File: config.mk
export PLATFORM = asap7
export DESIGN_NAME = warp_controller_flat
export DESIGN_NICKNAME = d
export VERILOG_FILES = /design/src/rtl/warp_if.sv /design/src/rtl/warp_controller.sv /design/src/flat_wrapper.sv
export SDC_FILE = /design/constraint.sdc
export NUM_CORES = 1
export LEC_CHECK = 0
export BUFFER_PORTS_ARGS = -buffer_cell BUFx4_ASAP7_75t_R
export CAP_MARGIN = 10
export CORE_UTILIZATION = 48
export CORNER = BC
export DETAILED_ROUTE_END_ITERATION = 8
export PLACE_DENSITY = 0.85
export SYNTH_ARGS = -nofsm -noshare
export SYNTH_HDL_FRONTEND = slang
export SYNTH_SLANG_ARGS = --single-unit
File: constraint.sdc
# times in ps, capacitances in fF
create_clock -name clk -period 225 [get_ports clk]
set_input_delay 22.5 -clock clk [delete_from_list [all_inputs] [get_ports clk]]
set_output_delay 22.5 -clock clk [all_outputs]
set_load 5 [all_outputs]
File: src/rtl/warp_if.sv
`default_nettype none
// ============================================================================
// Module      : warp_if
// Description : Bundle of dispatcher, fetcher, decoder and LSU signals for
//               warp_controller. The controller uses the master modport and
//               its environment uses the slave modport.
// Revision    : 1.0 - initial release
// ============================================================================
interface warp_if #(
  parameter int PC_BITS    = 8,
  parameter int INSTR_BITS = 32
);
  logic                  warp_enable;
  logic                  start;
  logic [PC_BITS-1:0]    start_pc;
  logic                  fetch_req;
  logic                  fetch_valid;
  logic [INSTR_BITS-1:0] fetch_instr;
  logic [INSTR_BITS-1:0] instr;
  logic [1:0]            IsBR_J;
  logic                  br_taken;
  logic [PC_BITS-1:0]    br_target;
  logic                  DMemEN;
  logic                  Halt;
  logic                  lsu_req;
  logic                  lsu_done;
  logic [2:0]            warp_state;
  logic [PC_BITS-1:0]    pc;
  logic [31:0]           next_pc;
  logic                  done;
  logic [31:0]           instr_count;

  modport master (
    input  warp_enable, start, start_pc, fetch_valid, fetch_instr, IsBR_J,
           br_taken, br_target, DMemEN, Halt, lsu_done,
    output fetch_req, instr, lsu_req, warp_state, pc, next_pc, done,
           instr_count
  );

  modport slave (
    output warp_enable, start, start_pc, fetch_valid, fetch_instr, IsBR_J,
           br_taken, br_target, DMemEN, Halt, lsu_done,
    input  fetch_req, instr, lsu_req, warp_state, pc, next_pc, done,
           instr_count
  );
endinterface
`default_nettype wire

File: src/rtl/warp_controller.sv
`default_nettype none
// ============================================================================
// Module      : warp_controller
// Description : Per-warp sequencer. Steps each instruction through
//               FETCH/DECODE/REQUEST/WAIT/EXECUTE/UPDATE, owns the warp PC,
//               handshakes with the fetcher and LSU and resolves branches.
//               Optional macro WARP_INSTR_COUNT_EN adds a retired-instruction
//               counter; without it instr_count is tied to zero.
// Revision    : 1.0 - initial release
// ============================================================================
module warp_controller #(
  parameter int PC_BITS    = 8,
  parameter int INSTR_BITS = 32
) (
  input  wire logic clk,
  input  wire logic reset,
  warp_if.master    bus
);

  typedef enum logic [2:0] {
    WARP_IDLE    = 3'd0,
    WARP_FETCH   = 3'd1,
    WARP_DECODE  = 3'd2,
    WARP_REQUEST = 3'd3,
    WARP_WAIT    = 3'd4,
    WARP_EXECUTE = 3'd5,
    WARP_UPDATE  = 3'd6,
    WARP_DONE    = 3'd7
  } warp_state_t;

  warp_state_t           state_q, state_d;
  logic [PC_BITS-1:0]    pc_q, pc_d;
  logic [INSTR_BITS-1:0] instr_q, instr_d;
  logic                  done_flag_q, done_flag_d;
  logic [PC_BITS-1:0]    pc_inc;
  logic                  start_ok;
  logic                  fetch_req_d, lsu_req_d, done_d;

  assign pc_inc   = pc_q + {{(PC_BITS-1){1'b0}}, 1'b1};
  assign start_ok = bus.warp_enable && bus.start &&
                    (state_q == WARP_IDLE || state_q == WARP_DONE);

  // State, PC, instruction and LSU-completion flag registers.
  always_ff @(posedge clk or posedge reset) begin
    if (reset) begin
      state_q     <= WARP_IDLE;
      pc_q        <= '0;
      instr_q     <= '0;
      done_flag_q <= 1'b0;
    end else begin
      state_q     <= state_d;
      pc_q        <= pc_d;
      instr_q     <= instr_d;
      done_flag_q <= done_flag_d;
    end
  end

  // Next-state, PC update and handshake outputs.
  always_comb begin
    state_d     = state_q;
    pc_d        = pc_q;
    instr_d     = instr_q;
    done_flag_d = done_flag_q;
    fetch_req_d = (state_q == WARP_FETCH);
    done_d      = (state_q == WARP_DONE);
    lsu_req_d   = 1'b0;

    // An LSU completion is captured even while disabled so it is never lost.
    if ((state_q == WARP_REQUEST || state_q == WARP_WAIT) && bus.lsu_done)
      done_flag_d = 1'b1;

    if (bus.warp_enable) begin
      case (state_q)
        WARP_IDLE, WARP_DONE: begin
          if (bus.start) begin
            state_d = WARP_FETCH;
            pc_d    = bus.start_pc;
          end
        end
        WARP_FETCH: begin
          if (bus.fetch_valid) begin
            instr_d = bus.fetch_instr;
            state_d = WARP_DECODE;
          end
        end
        WARP_DECODE:  state_d = WARP_REQUEST;
        WARP_REQUEST: begin
          lsu_req_d = bus.DMemEN;
          state_d   = WARP_WAIT;
        end
        WARP_WAIT: begin
          if (!bus.DMemEN || bus.lsu_done || done_flag_q) begin
            state_d     = WARP_EXECUTE;
            done_flag_d = 1'b0;
          end
        end
        WARP_EXECUTE: state_d = WARP_UPDATE;
        WARP_UPDATE: begin
          if (bus.Halt) begin
            state_d = WARP_DONE;
          end else begin
            state_d = WARP_FETCH;
            if (bus.IsBR_J == 2'd2 || (bus.IsBR_J == 2'd1 && bus.br_taken))
              pc_d = bus.br_target;
            else
              pc_d = pc_inc;
          end
        end
        default: state_d = WARP_IDLE;
      endcase
    end
  end

  assign bus.warp_state = state_q;
  assign bus.pc         = pc_q;
  assign bus.instr      = instr_q;
  assign bus.next_pc    = 32'(pc_inc);
  assign bus.fetch_req  = fetch_req_d;
  assign bus.lsu_req    = lsu_req_d;
  assign bus.done       = done_d;

`ifdef WARP_INSTR_COUNT_EN
  logic [31:0] count_q, count_d;

  // Retired-instruction count: restarts on launch, steps once per UPDATE.
  always_comb begin
    count_d = count_q;
    if (start_ok)
      count_d = '0;
    else if (bus.warp_enable && state_q == WARP_UPDATE)
      count_d = count_q + 32'd1;
  end

  // Counter register.
  always_ff @(posedge clk or posedge reset) begin
    if (reset) count_q <= '0;
    else       count_q <= count_d;
  end

  assign bus.instr_count = count_q;
`else
  logic unused_start_ok;
  assign unused_start_ok  = start_ok;
  assign bus.instr_count  = '0;
`endif

endmodule
`default_nettype wire
File: src/flat_wrapper.sv
// flat-port wrapper written by rule: the top's interface ports become plain ports
module warp_controller_flat 
#(
  parameter int PC_BITS    = 8,
  parameter int INSTR_BITS = 32
)
  (clk, reset, bus_warp_enable, bus_start, bus_start_pc, bus_fetch_valid, bus_fetch_instr, bus_IsBR_J, bus_br_taken, bus_br_target, bus_DMemEN, bus_Halt, bus_lsu_done, bus_fetch_req, bus_instr, bus_lsu_req, bus_warp_state, bus_pc, bus_next_pc, bus_done, bus_instr_count);
  warp_if #(.PC_BITS(PC_BITS), .INSTR_BITS(INSTR_BITS)) bus_i ();
  input  wire logic clk;
  input  wire logic reset;
  input wire logic [$bits(bus_i.warp_enable)-1:0] bus_warp_enable;
  input wire logic [$bits(bus_i.start)-1:0] bus_start;
  input wire logic [$bits(bus_i.start_pc)-1:0] bus_start_pc;
  input wire logic [$bits(bus_i.fetch_valid)-1:0] bus_fetch_valid;
  input wire logic [$bits(bus_i.fetch_instr)-1:0] bus_fetch_instr;
  input wire logic [$bits(bus_i.IsBR_J)-1:0] bus_IsBR_J;
  input wire logic [$bits(bus_i.br_taken)-1:0] bus_br_taken;
  input wire logic [$bits(bus_i.br_target)-1:0] bus_br_target;
  input wire logic [$bits(bus_i.DMemEN)-1:0] bus_DMemEN;
  input wire logic [$bits(bus_i.Halt)-1:0] bus_Halt;
  input wire logic [$bits(bus_i.lsu_done)-1:0] bus_lsu_done;
  output wire logic [$bits(bus_i.fetch_req)-1:0] bus_fetch_req;
  output wire logic [$bits(bus_i.instr)-1:0] bus_instr;
  output wire logic [$bits(bus_i.lsu_req)-1:0] bus_lsu_req;
  output wire logic [$bits(bus_i.warp_state)-1:0] bus_warp_state;
  output wire logic [$bits(bus_i.pc)-1:0] bus_pc;
  output wire logic [$bits(bus_i.next_pc)-1:0] bus_next_pc;
  output wire logic [$bits(bus_i.done)-1:0] bus_done;
  output wire logic [$bits(bus_i.instr_count)-1:0] bus_instr_count;
  assign bus_i.warp_enable = bus_warp_enable;
  assign bus_i.start = bus_start;
  assign bus_i.start_pc = bus_start_pc;
  assign bus_i.fetch_valid = bus_fetch_valid;
  assign bus_i.fetch_instr = bus_fetch_instr;
  assign bus_i.IsBR_J = bus_IsBR_J;
  assign bus_i.br_taken = bus_br_taken;
  assign bus_i.br_target = bus_br_target;
  assign bus_i.DMemEN = bus_DMemEN;
  assign bus_i.Halt = bus_Halt;
  assign bus_i.lsu_done = bus_lsu_done;
  assign bus_fetch_req = bus_i.fetch_req;
  assign bus_instr = bus_i.instr;
  assign bus_lsu_req = bus_i.lsu_req;
  assign bus_warp_state = bus_i.warp_state;
  assign bus_pc = bus_i.pc;
  assign bus_next_pc = bus_i.next_pc;
  assign bus_done = bus_i.done;
  assign bus_instr_count = bus_i.instr_count;
  warp_controller #(.PC_BITS(PC_BITS), .INSTR_BITS(INSTR_BITS)) u_core (.clk(clk), .reset(reset), .bus(bus_i));
endmodule
# Word-level counts from Yosys, hierarchy flattened
# Index checks and enable logic that the tools add are counted.
word_totals:
  ff_bits: 44
  in_bits: 59
  elab_cells: 46
classes:
  add_sub_neg: 1
  n_eq_ne: 13
  muxes: 15
  reduce_logical: 13
ops:
  columns: ["operator", "count"]
  rows:
  - ["$mux 8", 3]
  - ["$pmux 3 s7", 1]
  - ["$pmux 8 s2", 1]
  - ["$eq 3x3->1 const B", 4]
  - ["$mux 3", 4]
  - ["$add 8x1->8 const B", 1]
  - ["$ne 2x2->1 const B", 4]
  - ["$reduce_and 4->1", 2]
  - ["$eq 3x2->1 const B", 2]
  - ["$mux 1", 6]
  - ["$logic_or 1x1->1", 4]
  - ["$eq 3x1->1 const B", 1]
  - ["$logic_not 3->1", 1]
  - ["$reduce_and 3->1", 1]
  - ["$eq 2x1->1 const B", 1]
  - ["$eq 2x2->1 const B", 1]
  - ["$logic_and 1x1->1", 2]
  - ["$reduce_bool 2->1", 1]
  - ["$reduce_or 2->1", 1]
  - ["$logic_not 1->1", 1]

# Longest topological paths before layout
# Gate-level depths: netlist of run 1.
logic_depth:
  word_depth: 7
  depth_mapped: 8

# Least setup slack after synthesis of run 1
# No wires, ideal clock.
synth_path:
  path_kind: "register -> register"
  startpoint: "register u_core.pc_q[0], in the netlist u_core.bus.pc[0]"
  endpoint: "register u_core.pc_q[7], in the netlist u_core.bus.pc[7]"
  setup_time_ps: 15.3
  arrival_ps: 182.0
  required_ps: 209.7
  slack_ps: 27.7
  stages_incl_launch_ff: 6
  n_path_buf: 0
  period_less_slack_ps: 197.3
  cell_sequence: "DFFASRHQNx1 > OR5x1 > OR3x1 > XNOR2x1 > NAND2x1 > AOI22x1"
synth_between:
  elab_chain_len: 4
synth_lines:
  columns: ["element", "line", "text"]
  rows:
  - ["from (decl)", "warp_controller.sv:32", "logic [PC_BITS-1:0] pc_q, pc_d;"]
  - ["from (signal assigned)", "warp_controller.sv:52", "pc_q <= pc_d;"]
  - ["$add 8x1->8", "warp_controller.sv:39", "assign pc_inc = pc_q + {{(PC_BITS-1){1'b0}}, 1'b1};"]
  - ["net bus_next_pc[7]", "flat_wrapper.sv:27", "output wire logic [$bits(bus_i.next_pc)-1:0] bus_next_pc;"]
  - ["$mux 8", "warp_controller.sv:103", "if (bus.IsBR_J == 2'd2 || (bus.IsBR_J == 2'd1 && bus.br_taken))"]
  - ["$mux 8", "warp_controller.sv:99", "if (bus.Halt) begin"]
  - ["$pmux 8 s2", "warp_controller.sv:73", "case (state_q)"]
# The timed path passes the listed nets, and every way through them passes these cells. The select of a mux whose other input is x is not followed.
# A chain may end at the register's enable or synchronous reset.

# Worst setup path after layout of run 1
layout_path:
  startpoint: "register u_core.pc_q[0], in the netlist u_core.bus.pc[0]"
  endpoint: "output port bus_next_pc[4]"
layout_between:
  elab_chain_len: 1
layout_lines:
  columns: ["element", "line"]
  rows:
  - ["$add 8x1->8", "warp_controller.sv:39"]
  - ["to (decl)", "flat_wrapper.sv:27"]
# Every way passes these cells.

==> results.yml, run 1 <==
clock_tree:
  h-tree-depth: 2
  cts-buffers-inserted: 5
  root_buffer: "BUFx2"
  cts_tree: "built"
  clk_pin_slew_ps: 29
  cts_buffer_depth: 2
  cts.sinks: 44
  clk_latency_ps: 39
die:
  die_width_um: 11.3
  ioPinCount: 169
  chipHeight_um: 11.3
  die_area_um2: 128
  rows: 34
  start_util_pct: 48.9
  core_um2: 85.3
critical_path:
  crit_chain: "BUFx3 -> OR3x1 -> OR2x2 -> XNOR2x2 -> BUFx4"
  r2r_slack_ps: 12
  path_max_fanout: 5
  cp.required_ps: 203
  crit_type: "reg2out"
  critical-path-top-delay-family: "flip-flops"
  cp.arrival_ps: 195
  critPathBufInv: 2
  startpoint_type: "flip-flop"
  setup.worst_path.end_class: "output pin"
  r2r_cells: 6
  cpPeakStageDelay_ps: 48
  slowest_stage: "DFFASRHQNx1"
  critical_path_depth: 5
logic_synthesis:
  syn_inst: 316
  async_flop_share_pct: 100
  syn_area_per_cell_um2: 0.132
  synth_comb_area_leader: "compound AO/OA/AOI/OAI gates"
  yosysTopAreaCell: "DFFASRHQNx1"
  synth_xor_area_share_pct: 1.96
  synth.top_cell.area_share_pct: 40.0
  synth_seq_area_share_pct: 40.0
  synth_seq_cells: 44
  synthAdderAreaFrac_pct: 0
  synth_cell_types: 36
  synth.top_cells.by_area: "DFFASRHQNx1 40%, BUFx2 10%, OA21x2 10%, NAND2x1 7.3%, INVx1 4.9%"
  netlist_area_um2: 41.7
  ys_warn_count: 1
  synth_compound_area_share_pct: 21.2
  synthSimpleGateAreaFrac_pct: 15.7
  yosys_most_used_dff: "DFFASRHQNx1"
detailed_routing:
  viasPerCell: 5.49
  drc: 0
  drt_iter0_drc: 42
  wl_um: 916
  ant_nets: 0
  avgRoutedWirePerCell_um: 1.55
  vias: 3239
  dr.pass1.iters: 2
timing:
  holdWs_ps: 9.01
  relSlewSlack_pct: 65.9
  period_share_pct: 96.8
  finClkSkew_ps: 3.63
  setup_tns_ps: 0
  setup_ws_ps: 7.15
  drv_slew: 0
  setup_viol: 0
  max_freq_ghz: 4.59
  tightest_slew_ps: 109
  min_period_ps: 218
  rsz0062_at_grt: "no"
  hold_viol_final: 0
global_routing:
  grt_pass1_vias: 3277
  overflow: 0
  grt_max_degree: 39
  track_usage_pct: 8.73
  grt_pass1_wl_um: 1450
cells_and_area:
  antenna_cells: 0
  num-nets-final: 581
  layout-drive-gt1-share_pct: 46.9
  area_delta_synth_final_pct: 39.8
min_path:
  worstHoldPathCells: 3
  hp-class: "in2reg"
power:
  ir_worst_vdd_v: 0.00847
  leakage_nw: 31.3
  power_density_nw_per_um2: 38100
  finalPower_mw: 2.22
run_status:
  status: "finished, final reports clean"
placed_design:
  dpl.hpwl_um: 700
  port_buffers: 112
  place_congestion: 0.520
  preCtsSetupSlack_ps: 13.2
job:
  drv_cap: 0
[through the flow]
stage	instances	cell area, µm²	utilization, %
6_report	590	58.3	68.4
5_1_grt	590	58.3	68.4
4_1_cts	586	58.0	68.0
3_5_place_dp	532	53.9	63.2
3_3_place_gp	532	53.9	63.2
2_1_floorplan	414	46.0	-
[worst paths after layout]
kind	endpoint	from
worst min-delay path	u_core.done_flag_q	bus_warp_enable
worst max-delay path	bus_next_pc[4]	u_core.bus.pc[0]
min in group asynchronous	u_core.bus.pc[4]	reset
worst max register to register	u_core.bus.pc[7]	u_core.bus.warp_state[2]
max in group asynchronous	u_core.bus.instr[16]	reset
worst min register to register	u_core.bus.pc[5]	u_core.bus.pc[5]
[registers in the layout, indices dropped and copies added, names as in the netlist]
register and flops:
u_core.bus.instr 32, u_core.bus.warp_state 3, u_core.bus.pc 8, u_core.done_flag_q 1
[routing by layer]
metal	wire (µm)	track usage (%)	up-vias
M7	0	0	-
M6	0	0	0
M5	75	4.06	0
M4	124	4.34	99
M3	430	17.6	262
M2	285	17.0	1627
M1	-	-	1251
[worst register-to-register path, stage by stage, from the launching register on]
cell and delay [ps]:
DFFASRHQNx1 74, NAND2x2 26, OAI21x1 9, AO32x1 25, BUFx3 31, OR2x2 27
AOI22x1 10
[kinds of logic after synthesis]
| family | count (synthesis) |
|---|---|
| buf+inv | 120 |
| compound gates | 78 |
| simple gates | 67 |
| flops | 44 |
| xor+xnor | 5 |
| other cells | 2 |
[cell usage after synthesis, types with 6 or more instances]
cell         number
AO21x1            7
BUFx6f            6
OR2x2             6
OAI22x1           6
BUFx2            58
DFFASRHQNx1      44
OA21x2           41
OAI21x1          13
INVx1            47
NAND2x1          35
OR3x1             7
[cell usage in the layout (no fill, tap or decap), types with 3 or more instances in the layout]
cell type / count
INVx2: 3
AND2x2: 5
INVx1: 47
BUFx3: 15
OAI21x1: 13
DFFASRHQNx1: 44
BUFx2: 44
AO21x1: 7
BUFx6f: 5
TIELOx1: 56
NAND2x1: 35
OAI22x1: 6
OR2x2: 6
AOI211x1: 5
OA21x2: 41
BUFx4: 110
OR3x1: 7
XNOR2x2: 3
TIEHIx1: 44
[cell type report]
type	instances	area (µm²)
tie cells	100	4.37
clock buffers	5	0.365
repair buffers	171	16.3
well taps	68	1.98
clock inverters	2	0.146
multi-input cells	150	16.2
fillers	430	26.9
inverters	50	2.23
flip-flops and latches	44	16.7
[repair_timing]
| item | 4_1_cts | 5_1_grt |
|---|---|---|
| resized for setup | 0 | 2 |
| endpoints found under the hold margin | 38 | 1 |
| endpoints found under the setup margin | 3 | 3 |
| pin swaps | 1 | 0 |
| setup buffers | 9 | 3 |
| hold buffers | 38 | 1 |
[power by group]
part           switching, mW  total [mW]  internal [mW]
Clock                 0.0950       0.130         0.0354
Combinational          0.756        1.46          0.708
Sequential             0.118       0.628          0.510
Total                  0.969        2.22           1.25
Power figures use the tool's default switching activity.
==> run 2, diff against run 1 <==
--- a/config.mk
+++ b/config.mk
@@ -7,10 +7,10 @@
 export LEC_CHECK = 0
 export BUFFER_PORTS_ARGS = -buffer_cell BUFx4_ASAP7_75t_R
 export CAP_MARGIN = 10
-export CORE_UTILIZATION = 48
+export CORE_UTILIZATION = 43
 export CORNER = BC
 export DETAILED_ROUTE_END_ITERATION = 8
-export PLACE_DENSITY = 0.85
+export PLACE_DENSITY = 0.81
 export SYNTH_ARGS = -nofsm -noshare
 export SYNTH_HDL_FRONTEND = slang
 export SYNTH_SLANG_ARGS = --single-unit
==> constraint.sdc (replaced) <==
# times in ps, capacitances in fF
create_clock -name clk -period 190 [get_ports clk]
set_input_delay 19 -clock clk [delete_from_list [all_inputs] [get_ports clk]]
set_output_delay 19 -clock clk [all_outputs]
set_load 5 [all_outputs]
==> results.yml, run 2 (same netlist as run 1, synthesis figures left out) <==
run_status:
  status: "finished, violations left"
  violations: "negative setup slack"
cells_and_area:
  layout-drive-gt1-share_pct: 50.0
  layout_commonest_cell: "BUFx4"
  fillers: 512
  largest_register_ffs: 32
  mostFrequentLayoutCells: "103 x BUFx4, 56 x TIELOx1, 45 x INVx1"
  antenna_cells: 0
  design_area_um2: 61.7
  stdcell_count: 618
  num-nets-final: 604
  area_delta_synth_final_pct: 47.8
  final_util_pct: 64.9
critical_path:
  critical-path-top-delay-family: "simple AND/OR/NAND/NOR gates"
  crit_chain: "OR5x1 -> OR3x1 -> XNOR2x1 -> BUFx6f"
  cp.required_ps: 171
  critPathBufInv: 1
  crit_type: "reg2out"
  reg2reg_from: "u_core.bus.warp_state[1]"
  cp.arrival_ps: 192
  r2r_cells: 8
  setup.worst_path.end_class: "output pin"
  slowest_stage: "DFFASRHQNx1"
  startpoint_type: "flip-flop"
  r2r_slack_ps: 0.5
  cpPeakStageDelay_ps: 48
  path_max_fanout: 2
  timing.rr.end: "u_core.bus.pc[7]"
detailed_routing:
  drc: 0
  m3WireLength_um: 464
  vias: 3360
  routedLengthm2_um: 310
  ant_nets: 0
  drt_iter0_drc: 53
  dr.pass1.iters: 2
  viasPerCell: 5.44
  wl_um: 969
  avgRoutedWirePerCell_um: 1.57
  wl_m4_um: 111
global_routing:
  track_usage_pct: 8.45
  overflow: 0
  grt_max_degree: 45
  grt_pass1_wl_um: 1560
  grt_pass1_vias: 3388
placed_design:
  place_area_um2: 55.1
  place_congestion: 0.518
  port_buffers: 112
  preCtsSetupSlack_ps: 12.3
  place_inst: 547
  dpl.hpwl_um: 739
timing:
  finClkSkew_ps: 4.32
  setup_tns_ps: -77.3
  setup_viol: 6
  max_freq_ghz: 4.73
  rsz0062_at_grt: "yes"
  min_period_ps: 211
  holdWs_ps: 5.09
  relSlewSlack_pct: 67.6
  hold_viol_final: 0
  period_share_pct: 111
  drv_slew: 0
  tightest_slew_ps: 104
  setup_ws_ps: -21.4
min_path:
  worstHoldPathCells: 3
  min_from: "bus_warp_enable"
  hold_path_end: "u_core.done_flag_q"
  hp-class: "in2reg"
die:
  ioPinCount: 169
  rows: 36
  die_width_um: 11.9
  start_util_pct: 43.9
  die_area_um2: 140
  core_um2: 95.0
  chipHeight_um: 11.9
clock_tree:
  cts-buffers-inserted: 5
  cts.sinks: 44
  root_buffer: "BUFx2"
  h-tree-depth: 2
  cts_buffer_depth: 2
  clk_latency_ps: 41
  clk_pin_slew_ps: 31
  cts_tree: "built"
power:
  finalPower_mw: 2.88
  power_density_nw_per_um2: 46700
  ir_worst_vdd_v: 0.0132
  leakage_nw: 34.9
job:
  drv_cap: 0
[run 2: worst max-delay path by stage]
stage	startpoint	cells after the start	to
after global routing	u_core.bus.pc[4]	4	bus_next_pc[7]
after floorplan	u_core.bus.pc[0]	5	u_core.bus.pc[7]
after detailed placement	u_core.bus.warp_state[1]	7	u_core.bus.pc[7]
after CTS	u_core.bus.pc[3]	4	bus_next_pc[7]
final	u_core.bus.pc[4]	4	bus_next_pc[7]
after global placement	u_core.bus.warp_state[1]	7	u_core.bus.pc[7]
[run 2: worst register-to-register path, stage delays in order, from the launching register on]
cell         delay, ps
DFFASRHQNx1         47
BUFx6f              18
BUFx12f             15
NAND2x2             14
OAI21x1              7
AO32x2              31
BUFx6f              18
OR2x2               19
AOI22x1             10
[run 2: where the power goes]
group / leakage, nW / switching, mW / internal, mW
Clock: 0.500 / 0.118 / 0.0675
Sequential: 5.39 / 0.126 / 0.604
Combinational: 29.0 / 0.966 / 0.997
[run 2: area by class of cell]
class,count,area [µm²],area share (%)
timing repair buffer,194,19.2,31.1
sequential,44,16.7,27.0
multi-input combinational,150,16.3,26.4
tie,100,4.37,7.09
inverter,50,2.32,3.76
tap,72,2.10,3.40
clock buffer,6,0.539,0.874
clock inverter,2,0.175,0.284
[run 2: per-layer routing]
metal / GRT usage [%] / share of wire, %
M6: 0 / 0
M2: 16.6 / 32
M4: 3.93 / 11
M3: 17.4 / 48
M7: 0 / 0
M5: 3.49 / 8.7
[run 2: timing repair]
item,4_1_cts,5_1_grt
gates cloned,0,1
hold buffers,39,0
setup buffers,13,11
resized for setup,24,11
endpoints found under the hold margin,39,0
pin swaps,12,15
setup endpoints to repair,7,31
==> run 3, diff against run 2 <==
--- a/config.mk
+++ b/config.mk
@@ -7,7 +7,9 @@
 export LEC_CHECK = 0
 export BUFFER_PORTS_ARGS = -buffer_cell BUFx4_ASAP7_75t_R
 export CAP_MARGIN = 10
-export CORE_UTILIZATION = 43
+export CELL_PAD_IN_SITES_DETAIL_PLACEMENT = 0
+export CELL_PAD_IN_SITES_GLOBAL_PLACEMENT = 1
+export CORE_UTILIZATION = 32
 export CORNER = BC
 export DETAILED_ROUTE_END_ITERATION = 8
 export PLACE_DENSITY = 0.81
==> results.yml, run 3 (same netlist as run 1, synthesis figures left out) <==
run_status:
  status: "finished, violations left"
  violations: "negative setup slack"
cells_and_area:
  antenna_cells: 0
  area_delta_synth_final_pct: 50.3
  num-nets-final: 608
  largest_register_ffs: 32
  mostFrequentLayoutCells: "108 x BUFx4, 56 x TIELOx1, 44 x INVx1, 44 x DFFASRHQNx1, 44 x TIEHIx1"
  layout_commonest_cell: "BUFx4"
  final_util_pct: 50.0
  layout-drive-gt1-share_pct: 50.4
  fillers: 662
clock_tree:
  cts-buffers-inserted: 5
  cts.sinks: 44
  clk_pin_slew_ps: 19
  cts_tree: "built"
  clk_latency_ps: 43
  h-tree-depth: 2
  cts_buffer_depth: 2
  root_buffer: "BUFx4"
detailed_routing:
  wl_um: 983
  dr.pass1.iters: 2
  drc: 0
  avgRoutedWirePerCell_um: 1.56
  viasPerCell: 5.40
  vias: 3413
  drt_iter0_drc: 27
  ant_nets: 0
timing:
  period_share_pct: 112
  tightest_slew_ps: 60.3
  rsz0062_at_grt: "yes"
  relSlewSlack_pct: 81.2
  max_freq_ghz: 4.71
  min_period_ps: 212
  setup_ws_ps: -22.4
  drv_slew: 0
  hold_viol_final: 0
  finClkSkew_ps: 2.72
  setup_viol: 7
critical_path:
  r2r_cells: 8
  startpoint_type: "flip-flop"
  path_max_fanout: 2
  crit_end: "bus_next_pc[7]"
  cp.arrival_ps: 193
  cp.required_ps: 171
  r2r_slack_ps: -0.2
  worstSetupStartpoint: "u_core.bus.pc[0]"
  setup.worst_path.end_class: "output pin"
  timing.rr.end: "u_core.bus.pc[7]"
  crit_type: "reg2out"
  reg2reg_from: "u_core.bus.warp_state[1]"
die:
  core_um2: 126
  die_area_um2: 180
  chipHeight_um: 13.4
  ioPinCount: 169
  rows: 41
  start_util_pct: 33.2
  die_width_um: 13.4
global_routing:
  grt_pass1_wl_um: 1540
  track_usage_pct: 6.56
  overflow: 0
  grt_max_degree: 25
  grt_pass1_vias: 3374
power:
  leakage_nw: 35.7
  finalPower_mw: 2.97
  ir_worst_vdd_v: 0.00961
  power_density_nw_per_um2: 47300
min_path:
  hp-class: "in2async"
placed_design:
  dpl.hpwl_um: 768
  port_buffers: 112
  place_congestion: 0.528
job:
  drv_cap: 0
==> run 3: cell count changes in the layout (fill, tap and decap cells not counted), sizes merged <==
cell / delta
INV: -2
BUF: +6
==> run 3: routing by layer <==
| metal | routed length [µm] | vias to the layer above | track usage [%] | share of wire, % |
|---|---|---|---|---|
| M4 | 112 | 105 | 3.28 | 11 |
| M2 | 328 | 1733 | 13.0 | 33 |
| M1 | - | 1307 | - | - |
| M7 | 0 | - | 0 | 0 |
| M3 | 465 | 268 | 13.1 | 47 |
| M6 | 0 | 0 | 0 | 0 |
| M5 | 76 | 0 | 3.01 | 7.7 |
==> run 3: worst min-delay path by stage <==
| stage | cells past startpoint | slack, ps | endpoint | start |
|---|---|---|---|---|
| floorplan | 2 | 22 | u_core.bus.pc[2] | bus_start_pc[2] |
| global placement | 3 | 40 | u_core.bus.pc[2] | bus_start_pc[2] |
| detailed placement | 3 | 41 | u_core.bus.pc[2] | bus_start_pc[2] |
| CTS | 3 | 2 | u_core.done_flag_q | bus_warp_enable |
| global route | 3 | 2 | u_core.bus.instr[11] | reset |
| finish | 3 | 2 | u_core.bus.instr[11] | reset |
==> run 3: cell type report <==
type / count / area (µm²) / share of cell area, %
Inverter: 50 / 2.38 / 3.79
Tie cell: 100 / 4.37 / 6.97
Multi-Input combinational cell: 150 / 16.3 / 26.0
Timing Repair Buffer: 198 / 19.5 / 31.0
Sequential cell: 44 / 16.7 / 26.6
Clock buffer: 8 / 1.15 / 1.84
Tap cell: 82 / 2.39 / 3.81
==> run 3: timing repair <==
item / CTS / global route
setup endpoints to repair: 7 / 43
pin swaps: 12 / 11
hold endpoints to repair: 39 / 0
setup buffers: 17 / 9
resized for setup: 22 / 11
cloned: 0 / 1
hold buffers: 39 / 0
==> run 3: power by group <==
| group | internal, mW | total, mW | leakage [nW] | switching, mW |
|---|---|---|---|---|
| logic | 1.01 | 1.97 | 29.3 | 0.964 |
| clock network | 0.157 | 0.270 | 0.989 | 0.113 |
| registers | 0.604 | 0.729 | 5.39 | 0.125 |
==> run 3: stage by stage <==
step                instance area [µm²]  cells  worst slack [ps]  hold slack (ps)  setup TNS, ps
floorplan                          46.0    414             -7.16             22.1          -7.48
global placement                   55.6    559              5.29             40.4              0
detailed placement                 55.6    559              3.18             40.7              0
CTS                                61.7    623             -21.6             2.34          -75.8
global route                       62.7    632             -27.4             1.63           -110
finish                             62.7    632             -22.4             1.68          -75.6
==> run 3: critical path, cell delays in order (launching register included) <==
cell and delay, ps:
DFFASRHQNx1 45, OR5x1 39, OR3x1 27, XNOR2x1 21
BUFx6f 17
